**src/rtl/uart_pkg.sv**
```systemverilog
// Shared UART definitions: frame state encoding, data width and default bit timing.
// Reused by the transmit controller and the future receive block.
package uart_pkg;

    localparam int UART_DATA_W          = 8;
    localparam int CLKS_PER_BIT_DEFAULT = 10417;  // 100 MHz clock, 9600 baud

    typedef enum logic [2:0] {
        IDLE,
        START,
        DATA,
        PARITY,
        STOP
    } state_t;

endpackage

```
**src/rtl/uart_baud_gen.sv**
```systemverilog
// Baud down-counter: counts CLKS_PER_BIT-1 to 0 and reloads itself, giving one tick per bit.
// A load pulse forces an arbitrary preload (full bit for TX, half bit for RX centring).
module uart_baud_gen
    import uart_pkg::*;
#(
    parameter  int CLKS_PER_BIT = CLKS_PER_BIT_DEFAULT,
    localparam int CNT_W        = (CLKS_PER_BIT > 1) ? $clog2(CLKS_PER_BIT) : 1
) (
    input  logic             clk,
    input  logic             rst_n,
    input  logic             load,
    input  logic [CNT_W-1:0] preload,
    output logic             tick
);

    logic [CNT_W-1:0] count;

    always_ff @(posedge clk or negedge rst_n) begin
        if (!rst_n) begin
            count <= '0;
        end else if (load) begin
            count <= preload;
        end else if (count == '0) begin
            count <= CNT_W'(CLKS_PER_BIT - 1);
        end else begin
            count <= count - 1'b1;
        end
    end

    assign tick = (count == '0);

endmodule

```
**src/rtl/uart_tx_ctrl.sv**
```systemverilog
// UART transmit controller: one frame (start, 8 data LSB first, optional even parity, stop)
// per rising edge of the debounced transmit level; tx/busy are registered, done marks the last stop cycle.
module uart_tx_ctrl
    import uart_pkg::*;
#(
    parameter int CLKS_PER_BIT = CLKS_PER_BIT_DEFAULT,
    parameter int PARITY_EN    = 0,
    parameter int STOP_BITS    = 1
) (
    input  logic                   clk,
    input  logic                   rst_n,
    input  logic                   transmit,
    input  logic [UART_DATA_W-1:0] data_in,
    output logic                   tx,
    output logic                   busy,
    output logic                   done
);

    localparam int CNT_W = (CLKS_PER_BIT > 1) ? $clog2(CLKS_PER_BIT) : 1;

    state_t                 state;
    state_t                 state_next;
    logic                   transmit_q;
    logic                   rise;
    logic [UART_DATA_W-1:0] shift;
    logic [UART_DATA_W-1:0] shift_next;
    logic                   parity;
    logic                   parity_next;
    logic [2:0]             bit_idx;
    logic [2:0]             bit_next;
    logic                   stop_idx;
    logic                   stop_next;
    logic                   tx_next;
    logic                   busy_next;
    logic                   load;
    logic                   tick;

    assign rise = transmit & ~transmit_q;

    uart_baud_gen #(
        .CLKS_PER_BIT(CLKS_PER_BIT)
    ) u_baud (
        .clk    (clk),
        .rst_n  (rst_n),
        .load   (load),
        .preload(CNT_W'(CLKS_PER_BIT - 1)),
        .tick   (tick)
    );

    // transmit_q resets high so a request held through reset release is not seen as a new edge
    always_ff @(posedge clk or negedge rst_n) begin
        if (!rst_n) begin
            state      <= IDLE;
            transmit_q <= 1'b1;
            shift      <= '0;
            parity     <= 1'b0;
            bit_idx    <= '0;
            stop_idx   <= 1'b0;
            tx         <= 1'b1;
            busy       <= 1'b0;
        end else begin
            state      <= state_next;
            transmit_q <= transmit;
            shift      <= shift_next;
            parity     <= parity_next;
            bit_idx    <= bit_next;
            stop_idx   <= stop_next;
            tx         <= tx_next;
            busy       <= busy_next;
        end
    end

    // tx_next is the line level for the coming cycle, so transitions load the first level of the next field
    always_comb begin
        state_next  = state;
        shift_next  = shift;
        parity_next = parity;
        bit_next    = bit_idx;
        stop_next   = stop_idx;
        tx_next     = tx;
        busy_next   = busy;
        load        = 1'b0;
        done        = 1'b0;

        case (state)
            IDLE: begin
                tx_next   = 1'b1;
                busy_next = 1'b0;
                if (rise) begin
                    shift_next  = data_in;
                    parity_next = ^data_in;
                    load        = 1'b1;
                    state_next  = START;
                    tx_next     = 1'b0;
                    busy_next   = 1'b1;
                end
            end
            START: begin
                if (tick) begin
                    state_next = DATA;
                    bit_next   = '0;
                    tx_next    = shift[0];
                end
            end
            DATA: begin
                if (tick) begin
                    if (bit_idx == 3'd7) begin
                        if (PARITY_EN != 0) begin
                            state_next = PARITY;
                            tx_next    = parity;
                        end else begin
                            state_next = STOP;
                            stop_next  = 1'b0;
                            tx_next    = 1'b1;
                        end
                    end else begin
                        bit_next   = bit_idx + 3'd1;
                        shift_next = shift >> 1;
                        tx_next    = shift[1];
                    end
                end
            end
            PARITY: begin
                if (tick) begin
                    state_next = STOP;
                    stop_next  = 1'b0;
                    tx_next    = 1'b1;
                end
            end
            STOP: begin
                tx_next = 1'b1;
                if (tick) begin
                    if (stop_idx == 1'(STOP_BITS - 1)) begin
                        state_next = IDLE;
                        busy_next  = 1'b0;
                        done       = 1'b1;
                    end else begin
                        stop_next = stop_idx + 1'b1;
                    end
                end
            end
            default: begin
                state_next = IDLE;
                tx_next    = 1'b1;
                busy_next  = 1'b0;
            end
        endcase
    end

endmodule

```
**config.mk**
```make
export PLATFORM = ihp-sg13g2
export DESIGN_NAME = uart_tx_ctrl
export DESIGN_NICKNAME = d
export VERILOG_FILES = /design/src/rtl/uart_pkg.sv /design/src/rtl/uart_baud_gen.sv /design/src/rtl/uart_tx_ctrl.sv
export SDC_FILE = /design/constraint.sdc
export NUM_CORES = 1
export LEC_CHECK = 0
export BUFFER_PORTS_ARGS = -buffer_cell sg13g2_buf_2
export CAP_MARGIN = 40
export CORE_MARGIN = 20
export CORE_UTILIZATION = 40
export DETAILED_ROUTE_END_ITERATION = 16
export PLACE_DENSITY = 0.59
export SYNTH_ARGS = -nofsm -noshare
export SYNTH_HDL_FRONTEND = slang
export SYNTH_HIERARCHICAL = 1
export SYNTH_SLANG_ARGS = --single-unit
```
**constraint.sdc**
```tcl
create_clock -name clk -period 2.3 [get_ports clk]
set_clock_uncertainty 0.15 [all_clocks]
set_input_delay 0 -clock clk [delete_from_list [all_inputs] [get_ports clk]]
set_output_delay 0 -clock clk [all_outputs]
set_load 0.02 [all_outputs]
```
==> summary.md, run 1 <==
| Metric | Value |
|---|---|
| Most frequently used flop master after synthesis | sg13g2_dfrbpq_1 |
| Bufs on Longest Clock Path | 2 |
| Finished Cell Area | 3560 µm² |
| DIE WIDTH | 128 µm |
| Kind of start point of the critical path | register |
| Total DRC errors in the routed layout | 0 |
| Global routing usage summed across all routing layers | 4.50% |
| First drt pass iteration count | 4 |
| Final core utilization | 49.0% |
| Slowest library cell on the worst path | sg13g2_nor4_2 |
| Biggest area consumer among synthesized cells | sg13g2_dfrbpq_1 |
| Synth Instances | 171 |
| Startpoint-to-endpoint class of the critical path | reg -> reg |
| Placed standard-cell area | 3260 µm² |
| Netlist area before placement | 3070 µm² |
| CP top delay family | simple AND/OR/NAND/NOR gates |
| Fin crit share | 82.8% |
| CP Launch Point | u_baud/count[3]$_DFF_PN0_ |
| 1st-iter DRT viols | 60 |
| CTS tree | done |
| TritonCTS Buffers | 9 |
| Number of synthesized register bits | 31 |
| Worst ir drop on vdd | 0.00229 V |
| WL Metal4 | 119 µm |
| Tapcell Cnt | 0 |
| GP Congestion | 0.463 |
| Routed wire length on Metal3 | 2000 µm |
| Grt ovf | 0 |
| Max-fanout violation count | 0 |
| Yosys cell types | 33 |
| Final net count | 233 |
| Slew HR | 85.3% |
| Wire length of the first global-routing pass | 7990 µm |
| I/O pin total | 14 |
| Detail Route Antenna Nets | 0 |
| Final-layout setup total negative slack | 0 ns |
| Initial core utilization | 42.3% |
| Synth-to-layout area growth | 15.8% |
| Number of antenna violations at the first check in global routing | 0 |
| Outcome | finished, final reports clean |
| Start point of the worst min-delay path | transmit |
| Measured slew at the worst slew-check pin | 0.368 ns |
| CP arrival | 1.86 ns |
| YS warnings | 4 |
| Portion of synthesized cell area occupied by the leading cell type | 49.4% |
| DR top layer | Metal4 |
| Cell row count | 22 |
| Flop2flop setup slack | 0.40 ns |
| RSZ-0062 raised after global routing | false |
| Drt total wl | 4870 µm |
| Half-perimeter wire length after detailed placement | 3500 µm |
| Total number of vias | 1,284 |
| Clock-pin transition on the worst setup and hold timing paths | 0.04 ns |
| Clk Latency, worst-skew pair | 0.22 ns |
| Worst path bufs/invs | 0 |
| Maximum number of pins on one net before global-route repair | 9 |
| Pleak | 0.250 µW |
| Vertical die dimension | 128 µm |
| Peak clock frequency supported by timing | 0.525 GHz |
| Register area share after synthesis | 49.4% |
| Average cell area after synthesis | 18.0 µm² |
| Commonest non-fill, non-tap cell in the layout | sg13g2_dfrbpq_1 |
| Die area | 16,300 µm² |
| Power per cell area | 281 nW/µm² |
| Final setup violation count | 0 |
| Cells traversed along the worst timing path | nor4_2 -> nand4_1 -> nor2_1 -> nand2b_2 -> nor3_2 -> or2_1 -> mux2_1 |
| CORE AREA | 7260 µm² |
| Minimum period implied by the final worst setup slack | 1.90 ns |
| Critical path's largest stage delay | 0.29 ns |
| Final hold vios | 0 |
| Proportion of layout cells with a drive suffix above 1 | 14.0% |
| H-tree levels | 3 |
| Critical register-to-register path startpoint | u_baud/count[3]$_DFF_PN0_ |
| Buffer cell driving the clock tree root | sg13g2_buf_4 |
| Metal2 WL | 2750 µm |
| Most used cells in the layout excluding fill and tap cells | sg13g2_dfrbpq_1, sg13g2_o21ai_1, sg13g2_mux2_1 |
| Top cells by area in the synthesized netlist | sg13g2_dfrbpq_1, sg13g2_mux2_1, sg13g2_o21ai_1, sg13g2_nand2_1, sg13g2_nor2_1 |
| Ratio of routed vias to standard cells | 5.81 |
| Max-slew violation count | 0 |
| Antenna cell count | 0 |
| Port Buffer Count | 13 |
| Required time worst endpoint | 2.25 ns |
| Number of global-route vias before repair | 1,315 |
| Wire length per cell after detailed routing | 22.0 µm |
| Critical path peak fanout | 8 |
| Hold crit path type | in -> reg |
| Kind of capture point of the worst setup path | register |
| Sinks on the clock net | 31 |
| Max-Cap Viols | 0 |
==> worst paths after layout <==
kind	endpoint	depth (start not counted)
setup / recovery	shift[3]$_DFFE_PN0P_	7
max in group asynchronous	u_baud/count[7]$_DFF_PN0_	4
hold reg to reg	tx$_DFFE_PN1P_	2
setup reg to reg	shift[3]$_DFFE_PN0P_	7
hold / removal	transmit_q$_DFF_PN1_	3
min in group asynchronous	shift[6]$_DFFE_PN0P_	2
==> synthesized netlist by cell type (3+ instances only) <==
library cell and number:
sg13g2_nor3_1 3, sg13g2_nor2b_1 4, sg13g2_mux2_1 16, sg13g2_nor4_2 3, sg13g2_a22oi_1 3, sg13g2_nor2_1 12
sg13g2_nand4_1 3, sg13g2_xnor2_1 4, sg13g2_nand2b_1 5, sg13g2_inv_1 8, sg13g2_buf_1 4, sg13g2_a21oi_1 5
sg13g2_o21ai_1 23, sg13g2_dfrbpq_1 31, sg13g2_nand3b_1 6, sg13g2_nand2_1 14, sg13g2_xor2_1 4, sg13g2_nand3_1 3
==> registers in the layout (all words and copies together) (netlist names) <==
name / count
shift: 8
transmit_q: 1
tx: 1
bit_idx: 3
state: 3
u_baud/count: 14
busy: 1
==> kinds of logic after synthesis <==
| logic type | after synthesis | synth area share [%] |
|---|---|---|
| mux | 16 | 9.45 |
| simple gates | 66 | 21.6 |
| xor+xnor | 8 | 3.78 |
| flops | 31 | 49.4 |
| buf+inv | 14 | 4.61 |
| other cells | 2 | 0.473 |
| compound gates | 34 | 10.7 |
==> metal layers <==
layer	GRT usage, %	vias to the layer above
Metal1	-	706
Metal2	11.8	564
Metal3	6.82	14
Metal4	0	0
Metal5	0	-
==> area by class of cell <==
cell class              instances  area (µm²)
multi-input cells             124        1400
inverters                       8        43.5
repair buffers                 34         361
fillers                       417        3710
tie cells                      14         102
flip-flops and latches         31        1520
clock buffers                   9         131
clock inverters                 1        5.44
==> tightest hold or removal path, stage by stage <==
cell and delay (ns):
sg13g2_dlygate4sd3_1 0.34, sg13g2_buf_2 0.08, sg13g2_inv_1 0.03
==> per-stage QoR <==
step | hold slack [ns] | cells | power, µW | setup slack, ns
CTS | 0.106 | 221 | 1010 | 0.405
floorplan | -0.0992 | 183 | 710 | 0.546
detailed placement | -0.0188 | 201 | 724 | 0.414
global route | 0.115 | 221 | 1040 | 0.262
finish | 0.115 | 221 | 1000 | 0.397
global placement | -0.0221 | 201 | 723 | 0.519
==> where the power goes <==
part / internal (µW) / switching [µW] / total (µW)
Combinational: 17.6 / 13.5 / 31.2
Clock: 144 / 130 / 274
Sequential: 696 / 0.198 / 696
Total: 858 / 143 / 1000
==> repair_timing <==
action | CTS | global route
resized for setup | 0 | 0
setup buffers | 0 | 0
hold buffers | 10 | 0
endpoints found under the hold margin | 15 | 0
Power figures use the tool's default switching activity.
==> inputs of run 2 (changes only) <==
- ABC_AREA: unset -> 1
- clock period: 2.3 -> 1.8 ns (I/O delays scaled with it)
==> summary.md, run 2 <==
| Metric | Value |
|---|---|
| Outcome | finished, final reports clean (unchanged) |
| Clk Latency, worst-skew pair | 0.22 ns (about the same) |
| Kind of capture point of the worst setup path | register (unchanged) |
| H-tree levels | 3 (unchanged) |
| Portion of synthesized cell area occupied by the leading cell type | 47.9% (was 49.4%) |
| Worst ir drop on vdd | 0.00613 V (was 0.00229 V) |
| Peak clock frequency supported by timing | 0.587 GHz (was 0.525 GHz) |
| CP Launch Point | u_baud/count[0]$_DFF_PN0_ (was u_baud/count[3]$_DFF_PN0_) |
| Sinks on the clock net | 31 (unchanged) |
| Port Buffer Count | 13 (unchanged) |
| Drt total wl | 5190 µm (was 4870 µm) |
| Clock-pin transition on the worst setup and hold timing paths | 0.04 ns (about the same) |
| Flop2flop setup slack | 0.1 ns (was 0.40 ns) |
| Most used standard cell by instance count after synthesis | sg13g2_nand2_1 (was sg13g2_dfrbpq_1) |
| Post-layout worst setup margin | 0.0966 ns (was 0.397 ns) |
| Measured slew at the worst slew-check pin | 0.244 ns (was 0.368 ns) |
| Cell-internal power | 1110 µW (was 858 µW) |
| Max-fanout violation count | 0 (unchanged) |
| Most used cells in the layout excluding fill and tap cells | sg13g2_nand2_1, sg13g2_buf_1, sg13g2_inv_1, sg13g2_dfrbpq_1, sg13g2_nand3_1 (was sg13g2_dfrbpq_1, sg13g2_o21ai_1, sg13g2_mux2_1) |
| Final hold vios | 0 (unchanged) |
| Buffer cell driving the clock tree root | sg13g2_buf_4 (unchanged) |
| Part of the total power dissipated in sequential elements | 66.8% (was 69.5%) |
| Multi-input logic area | 1420 µm² (was 1400 µm²) |
| CORE AREA | 7380 µm² (was 7260 µm²) |
| Bufs on Longest Clock Path | 2 (unchanged) |
| Synth-to-layout area growth | 23.7% (was 15.8%) |
| Tapcell Cnt | 0 (unchanged) |
| Switching power summed over all nets | 192 µW (was 143 µW) |
| Register bank with the most flops | u_baud/count (unchanged) |
| Hold crit path type | in -> reg (unchanged) |
| Top cells by count, synth | sg13g2_nand2_1, sg13g2_dfrbpq_1, sg13g2_inv_1 (was sg13g2_dfrbpq_1, sg13g2_o21ai_1, sg13g2_mux2_1) |
| GP Congestion | 0.468 (was 0.463) |
| Metal2 WL | 2890 µm (was 2750 µm) |
| Antenna cell count | 0 (unchanged) |
| Critical Path End | shift[6]$_DFFE_PN0P_ (was shift[3]$_DFFE_PN0P_) |
| I/O pin total | 14 (unchanged) |
| Initial core utilization | 42.9% (was 42.3%) |
| Proportion of layout cells with a drive suffix above 1 | 14.4% (was 14.0%) |
| CP arrival | 1.66 ns (was 1.86 ns) |
| Power per cell area | 333 nW/µm² (was 281 nW/µm²) |
| Sequential cell area in the final layout | 1520 µm² (about the same) |
| Die area | 16,600 µm² (was 16,300 µm²) |
| Wire length per cell after detailed routing | 17.0 µm (was 22.0 µm) |
| Max-slew violation count | 0 (unchanged) |
| YS warnings | 4 (unchanged) |
| Total number of vias | 1,532 (was 1,284) |
| Number of global-route vias before repair | 1,561 (was 1,315) |
| Final setup violation count | 0 (unchanged) |
| Ratio of routed vias to standard cells | 5.01 (was 5.81) |
| Cell row count | 22 (unchanged) |
| Number of cell instances on the worst register-to-register path | 14 (was 7) |
| DIE WIDTH | 129 µm (was 128 µm) |
| Startpoint-to-endpoint class of the critical path | reg -> reg (unchanged) |
| First drt pass iteration count | 4 (unchanged) |
| TritonCTS Buffers | 9 (unchanged) |
| Most frequently used flop master after synthesis | sg13g2_dfrbpq_1 (unchanged) |
| Routed wire length on Metal3 | 2240 µm (was 2000 µm) |
| Total DRC errors in the routed layout | 0 (unchanged) |
| Wire length of the first global-routing pass | 8530 µm (was 7990 µm) |
| Average cell area after synthesis | 13.6 µm² (was 18.0 µm²) |
| Number of antenna violations at the first check in global routing | 0 (unchanged) |
| Number of synthesized register bits | 31 (unchanged) |
| WL Metal4 | 58 µm (was 119 µm) |
| Pleak | 0.234 µW (was 0.250 µW) |
| Critical path peak fanout | 8 (unchanged) |
| Commonest non-fill, non-tap cell in the layout | sg13g2_nand2_1 (was sg13g2_dfrbpq_1) |
| Global routing usage summed across all routing layers | 4.71% (was 4.50%) |
| Fraction of power consumed by the clock network | 30.4% (was 27.4%) |
| Number of filler instances in the final layout | 449 (was 417) |
| Netlist area before placement | 3170 µm² (was 3070 µm²) |
| Max FFs per register | 14 (unchanged) |
| Grt ovf | 0 (unchanged) |
| CTS tree | done (unchanged) |
| Total design power | 1310 µW (was 1000 µW) |
| Fin crit share | 94.6% (was 82.8%) |
| Post-Route Hold Slack | 0.116 ns (was 0.115 ns) |
| Max-Cap Viols | 0 (unchanged) |
| Regs by FF count | u_baud/count (14), shift (8) (unchanged) |
| Synth Instances | 233 (was 171) |
| Post-Place Setup Slack | -0.00112 ns (was 0.414 ns) |
| Register area share after synthesis | 47.9% (was 49.4%) |
| Minimum period implied by the final worst setup slack | 1.70 ns (was 1.90 ns) |
| Required time worst endpoint | 1.76 ns (was 2.25 ns) |
| Detail Route Antenna Nets | 0 (unchanged) |
| Reg-to-Reg End | shift[6]$_DFFE_PN0P_ (was shift[3]$_DFFE_PN0P_) |
| RSZ-0062 raised after global routing | true (was false) |
| 1st-iter DRT viols | 41 (was 60) |
| Slew HR | 90.3% (was 85.3%) |
| Vertical die dimension | 129 µm (was 128 µm) |
| Final core utilization | 53.1% (was 49.0%) |
| Switch share | 14.7% (was 14.3%) |
| Half-perimeter wire length after detailed placement | 3720 µm (was 3500 µm) |
| Kind of start point of the critical path | register (unchanged) |
| Top cells by area in the synthesized netlist | sg13g2_dfrbpq_1, sg13g2_nand2_1, sg13g2_nand3_1, sg13g2_inv_1, sg13g2_nor2_1 (was sg13g2_dfrbpq_1, sg13g2_mux2_1, sg13g2_o21ai_1, sg13g2_nand2_1, sg13g2_nor2_1) |
| Gate power share | 2.8% (was 3.1%) |
| Yosys cell types | 23 (was 33) |
| Final net count | 312 (was 233) |
| Critical register-to-register path startpoint | u_baud/count[0]$_DFF_PN0_ (was u_baud/count[3]$_DFF_PN0_) |
| Biggest area consumer among synthesized cells | sg13g2_dfrbpq_1 (unchanged) |
| Maximum number of pins on one net before global-route repair | 9 (unchanged) |
[run 2: power groups by stage]
| stage | Sequential, µW | Combinational, µW | Clock (µW) |
|---|---|---|---|
| floorplan | 881 | 5.31 | 0 |
| global placement | 881 | 23.9 | 0 |
| detailed placement | 881 | 24.2 | 0 |
| CTS | 871 | 37.2 | 409 |
| global route | 871 | 40.6 | 440 |
| finish | 872 | 37.0 | 396 |
[run 2: kinds of logic after synthesis]
family	synth area share, %
compound gates	6.24
xor+xnor	2.75
buf+inv	7.39
flops	47.9
other cells	0.458
simple gates	35.2
[run 2: cell type report]
class	instances	share of cell area, %
Sequential cell	31	38.8
Clock buffer	15	4.44
Timing Repair Buffer	51	12.8
Multi-Input combinational cell	163	36.3
Tie cell	14	2.59
Clock inverter	1	0.139
Inverter	31	4.81
[run 2: timing repair]
item | in CTS | in global routing
endpoints found under the setup margin | 0 | 14
setup buffers | 0 | 9
hold endpoints to repair | 20 | 0
hold buffers | 10 | 0
resized for setup | 0 | 8
[run 2: how the worst min path moves through the flow]
stage,from,to,slack [ns],depth (start not counted)
6_report,transmit,transmit_q$_DFF_PN1_,0.12,3
5_1_grt,transmit,transmit_q$_DFF_PN1_,0.10,3
4_1_cts,transmit,transmit_q$_DFF_PN1_,0.11,3
3_5_place_dp,transmit,transmit_q$_DFF_PN1_,-0.01,2
3_3_place_gp,transmit,transmit_q$_DFF_PN1_,-0.01,2
2_1_floorplan,transmit,transmit_q$_DFF_PN1_,-0.1,1
[run 2: through the flow]
stage                     instances  setup TNS [ns]  area, µm²
after detailed placement        271        -0.00162       3480
after floorplan                 245           -1.58       3280
after global placement          271               0       3480
after CTS                       297               0       3820
final                           306               0       3920
after global routing            306          -0.439       3920
[run 2: worst max-delay path, stage by stage, from the launching register on]
cell and delay, ns:
sg13g2_dfrbpq_2 0.19, sg13g2_nor2_2 0.06, sg13g2_nand4_1 0.13, sg13g2_nor3_2 0.11, sg13g2_nand4_1 0.15, sg13g2_nor3_2 0.11
sg13g2_nand3_1 0.10, sg13g2_buf_2 0.12, sg13g2_inv_8 0.04, sg13g2_inv_4 0.02, sg13g2_a21oi_2 0.07, sg13g2_nand2_2 0.10
sg13g2_nand2_2 0.11, sg13g2_nand2_1 0.08, sg13g2_nand2_1 0.04
[run 2: per-layer routing]
metal | track usage, % | up-vias | part of all wire [%]
Metal5 | 0 | - | 0
Metal4 | 0 | 0 | 1.1
Metal3 | 8.07 | 6 | 43
Metal2 | 11.1 | 644 | 56
Metal1 | - | 882 | -
==> inputs of run 3 (changes only) <==
- CORE_ASPECT_RATIO: unset -> 1.1
==> summary.md, run 3 (synthesis gave the netlist of run 2 again) <==
| Metric | Value |
|---|---|
| Worst ir drop on vdd | 0.00511 V (was 0.00613 V) |
| Clk Latency, worst-skew pair | 0.22 ns (about the same) |
| Total number of vias | 1,541 (was 1,532) |
| Maximum number of pins on one net before global-route repair | 9 (unchanged) |
| Post-Route Hold Slack | 0.117 ns (was 0.116 ns) |
| Critical register-to-register path startpoint | u_baud/count[1]$_DFF_PN0_ (was u_baud/count[0]$_DFF_PN0_) |
| Minimum period implied by the final worst setup slack | 1.70 ns (about the same) |
| Tapcell Cnt | 0 (unchanged) |
| Cell-internal power | 1110 µW (about the same) |
| Port Buffer Count | 13 (unchanged) |
| Register bank with the most flops | u_baud/count (unchanged) |
| CORE AREA | 7340 µm² (was 7380 µm²) |
| RSZ-0062 raised after global routing | true (unchanged) |
| First drt pass iteration count | 5 (was 4) |
| Drt total wl | 5180 µm (was 5190 µm) |
| Bufs on Longest Clock Path | 2 (unchanged) |
| H-tree levels | 3 (unchanged) |
| TritonCTS Buffers | 9 (unchanged) |
| Grt ovf | 0 (unchanged) |
| Peak clock frequency supported by timing | 0.588 GHz (was 0.587 GHz) |
| Total design power | 1300 µW (was 1310 µW) |
| Gate power share | 2.8% (about the same) |
| Buffer cell driving the clock tree root | sg13g2_buf_4 (unchanged) |
| Final net count | 309 (was 312) |
| Ratio of routed vias to standard cells | 5.09 (was 5.01) |
| Antenna cell count | 0 (unchanged) |
| Part of the total power dissipated in sequential elements | 66.9% (was 66.8%) |
| Startpoint-to-endpoint class of the critical path | reg -> reg (unchanged) |
| Max-fanout violation count | 0 (unchanged) |
| Global routing Metal4 resource utilization | 0% (unchanged) |
| Initial core utilization | 43.1% (was 42.9%) |
| Final setup violation count | 0 (unchanged) |
| DIE WIDTH | 125 µm (was 129 µm) |
| Synth-to-layout area growth | 22.8% (was 23.7%) |
| Number of filler instances in the final layout | 459 (was 449) |
| Number of antenna violations at the first check in global routing | 0 (unchanged) |
| Number of global-route vias before repair | 1,487 (was 1,561) |
| Most used cells in the layout excluding fill and tap cells | sg13g2_nand2_1, sg13g2_inv_1, sg13g2_dfrbpq_1, sg13g2_buf_1, sg13g2_nand3_1 (was sg13g2_nand2_1, sg13g2_buf_1, sg13g2_inv_1, sg13g2_dfrbpq_1, sg13g2_nand3_1) |
| Measured slew at the worst slew-check pin | 0.242 ns (was 0.244 ns) |
| Half-perimeter wire length after detailed placement | 3770 µm (was 3720 µm) |
| Max-Cap Viols | 0 (unchanged) |
| Start point of the worst min-delay path | transmit (unchanged) |
| Global Route Metal3 Usage | 6.35% (was 8.07%) |
| Pleak | 0.231 µW (was 0.234 µW) |
| GP Congestion | 0.456 (was 0.468) |
| Sinks on the clock net | 31 (unchanged) |
| Wire length per cell after detailed routing | 17.1 µm (was 17.0 µm) |
| Kind of capture point of the worst setup path | register (unchanged) |
| Kind of start point of the critical path | register (unchanged) |
| CP Launch Point | u_baud/count[1]$_DFF_PN0_ (was u_baud/count[0]$_DFF_PN0_) |
| Fraction of power consumed by the clock network | 30.2% (was 30.4%) |
| Total DRC errors in the routed layout | 0 (unchanged) |
| Fin crit share | 94.5% (was 94.6%) |
| Die area | 16,600 µm² (about the same) |
| Routing usage on Metal2 | 12.6% (was 11.1%) |
| 1st-iter DRT viols | 107 (was 41) |
| Busiest grt layer | Metal2 (unchanged) |
| Power per cell area | 335 nW/µm² (was 333 nW/µm²) |
| CTS tree | done (unchanged) |
| Vertical die dimension | 133 µm (was 129 µm) |
| Switching power summed over all nets | 189 µW (was 192 µW) |
| I/O pin total | 14 (unchanged) |
| Global routing usage summed across all routing layers | 4.53% (was 4.71%) |
| Wire length of the first global-routing pass | 8360 µm (was 8530 µm) |
| Hold crit path type | in -> reg (unchanged) |
| CP arrival | 1.66 ns (about the same) |
| Max-slew violation count | 0 (unchanged) |
| Detail Route Antenna Nets | 0 (unchanged) |
| Critical path peak fanout | 8 (unchanged) |
| Slew HR | 90.3% (about the same) |
| Commonest non-fill, non-tap cell in the layout | sg13g2_nand2_1 (unchanged) |
| Max FFs per register | 14 (unchanged) |
| Final hold vios | 0 (unchanged) |
| Cell row count | 23 (was 22) |
| Clock-pin transition on the worst setup and hold timing paths | 0.04 ns (about the same) |
| Proportion of layout cells with a drive suffix above 1 | 14.5% (was 14.4%) |
| Switch share | 14.5% (was 14.7%) |
| Regs by FF count | u_baud/count (14), shift (8) (unchanged) |
| Required time worst endpoint | 1.75 ns (was 1.76 ns) |
| Outcome | finished, final reports clean (unchanged) |
-- run 3: changes by cell type in the layout (fill, tap and decap cells not counted) --
cell,previous run,this run
sg13g2_buf_1,32,29
sg13g2_buf_4,9,10
sg13g2_buf_8,1,0
sg13g2_inv_1,29,30
sg13g2_inv_2,1,0
sg13g2_nand2_1,68,67
sg13g2_nand2_2,6,7
-- run 3: path summary, 6_finish.rpt --
kind | endpoint | slack, ns | cells past startpoint
worst max-delay path | shift[2]$_DFFE_PN0P_ | 0.1 | 14
worst min-delay path | transmit_q$_DFF_PN1_ | 0.12 | 3
worst max register to register | shift[2]$_DFFE_PN0P_ | 0.1 | 14
worst min register to register | tx$_DFFE_PN1P_ | 0.15 | 2
max in group asynchronous | tx$_DFFE_PN1P_ | 1.00 | 3
min in group asynchronous | u_baud/count[10]$_DFF_PN0_ | 0.19 | 2
-- run 3: layout make-up --
type                       instances  area (µm²)  share of cell area [%]
inverter                          31         187                    4.80
clock inverter                     1        5.44                   0.140
sequential                        31        1520                    39.1
clock buffer                      15         174                    4.48
timing repair buffer              48         472                    12.1
multi-input combinational        163        1430                    36.7
tie                               14         102                    2.61
-- run 3: what timing repair did --
| action | 4_1_cts | 5_1_grt |
|---|---|---|
| hold endpoints to repair | 14 | 0 |
| setup endpoints to repair | 9 | 16 |
| setup buffers | 1 | 6 |
| gates resized for setup | 0 | 8 |
| gates cloned | 0 | 0 |
| pin swaps | 2 | 8 |
| hold buffers | 10 | 0 |
-- run 3: per-layer routing --
metal   up-vias  wire [µm]  part of all wire (%)
Metal1      877          -                     -
Metal3       17       2060                    40
Metal5        -          0                     0
Metal2      647       2990                    58
Metal4        0        122                   2.4
-- run 3: critical path: stages, from the launching register on --
cell and delay [ns]:
sg13g2_dfrbpq_2 0.19, sg13g2_nor2_2 0.07, sg13g2_nand4_1 0.15, sg13g2_nor3_2 0.11, sg13g2_nand4_1 0.16, sg13g2_nor3_2 0.10
sg13g2_nand3_1 0.11, sg13g2_buf_2 0.12, sg13g2_inv_8 0.04, sg13g2_inv_4 0.02, sg13g2_a21oi_2 0.07, sg13g2_nand2_2 0.07
sg13g2_nand2_2 0.10, sg13g2_nand2_1 0.07, sg13g2_nand2_1 0.04
-- run 3: power by group through the flow --
stage	registers [µW]	clock network [µW]	logic, µW
after detailed placement	881	0	23.6
after global routing	871	432	40.6
after CTS	871	404	36.9
after global placement	881	0	23.6
after floorplan	881	0	5.31
final	872	394	36.9
-- run 3: metrics by stage --
| step | instances | setup slack [ns] | instance area, µm² | util (%) | setup TNS (ns) |
|---|---|---|---|---|---|
| floorplan | 245 | -0.155 | 3280 | - | -1.58 |
| global placement | 270 | 0.0339 | 3470 | 47.2 | 0 |
| detailed placement | 270 | -0.0130 | 3470 | 47.2 | -0.0283 |
| CTS | 297 | 0.00879 | 3820 | 52.0 | 0 |
| global route | 303 | -0.0990 | 3890 | 53.0 | -0.983 |
| finish | 303 | 0.0982 | 3890 | 53.0 | 0 |
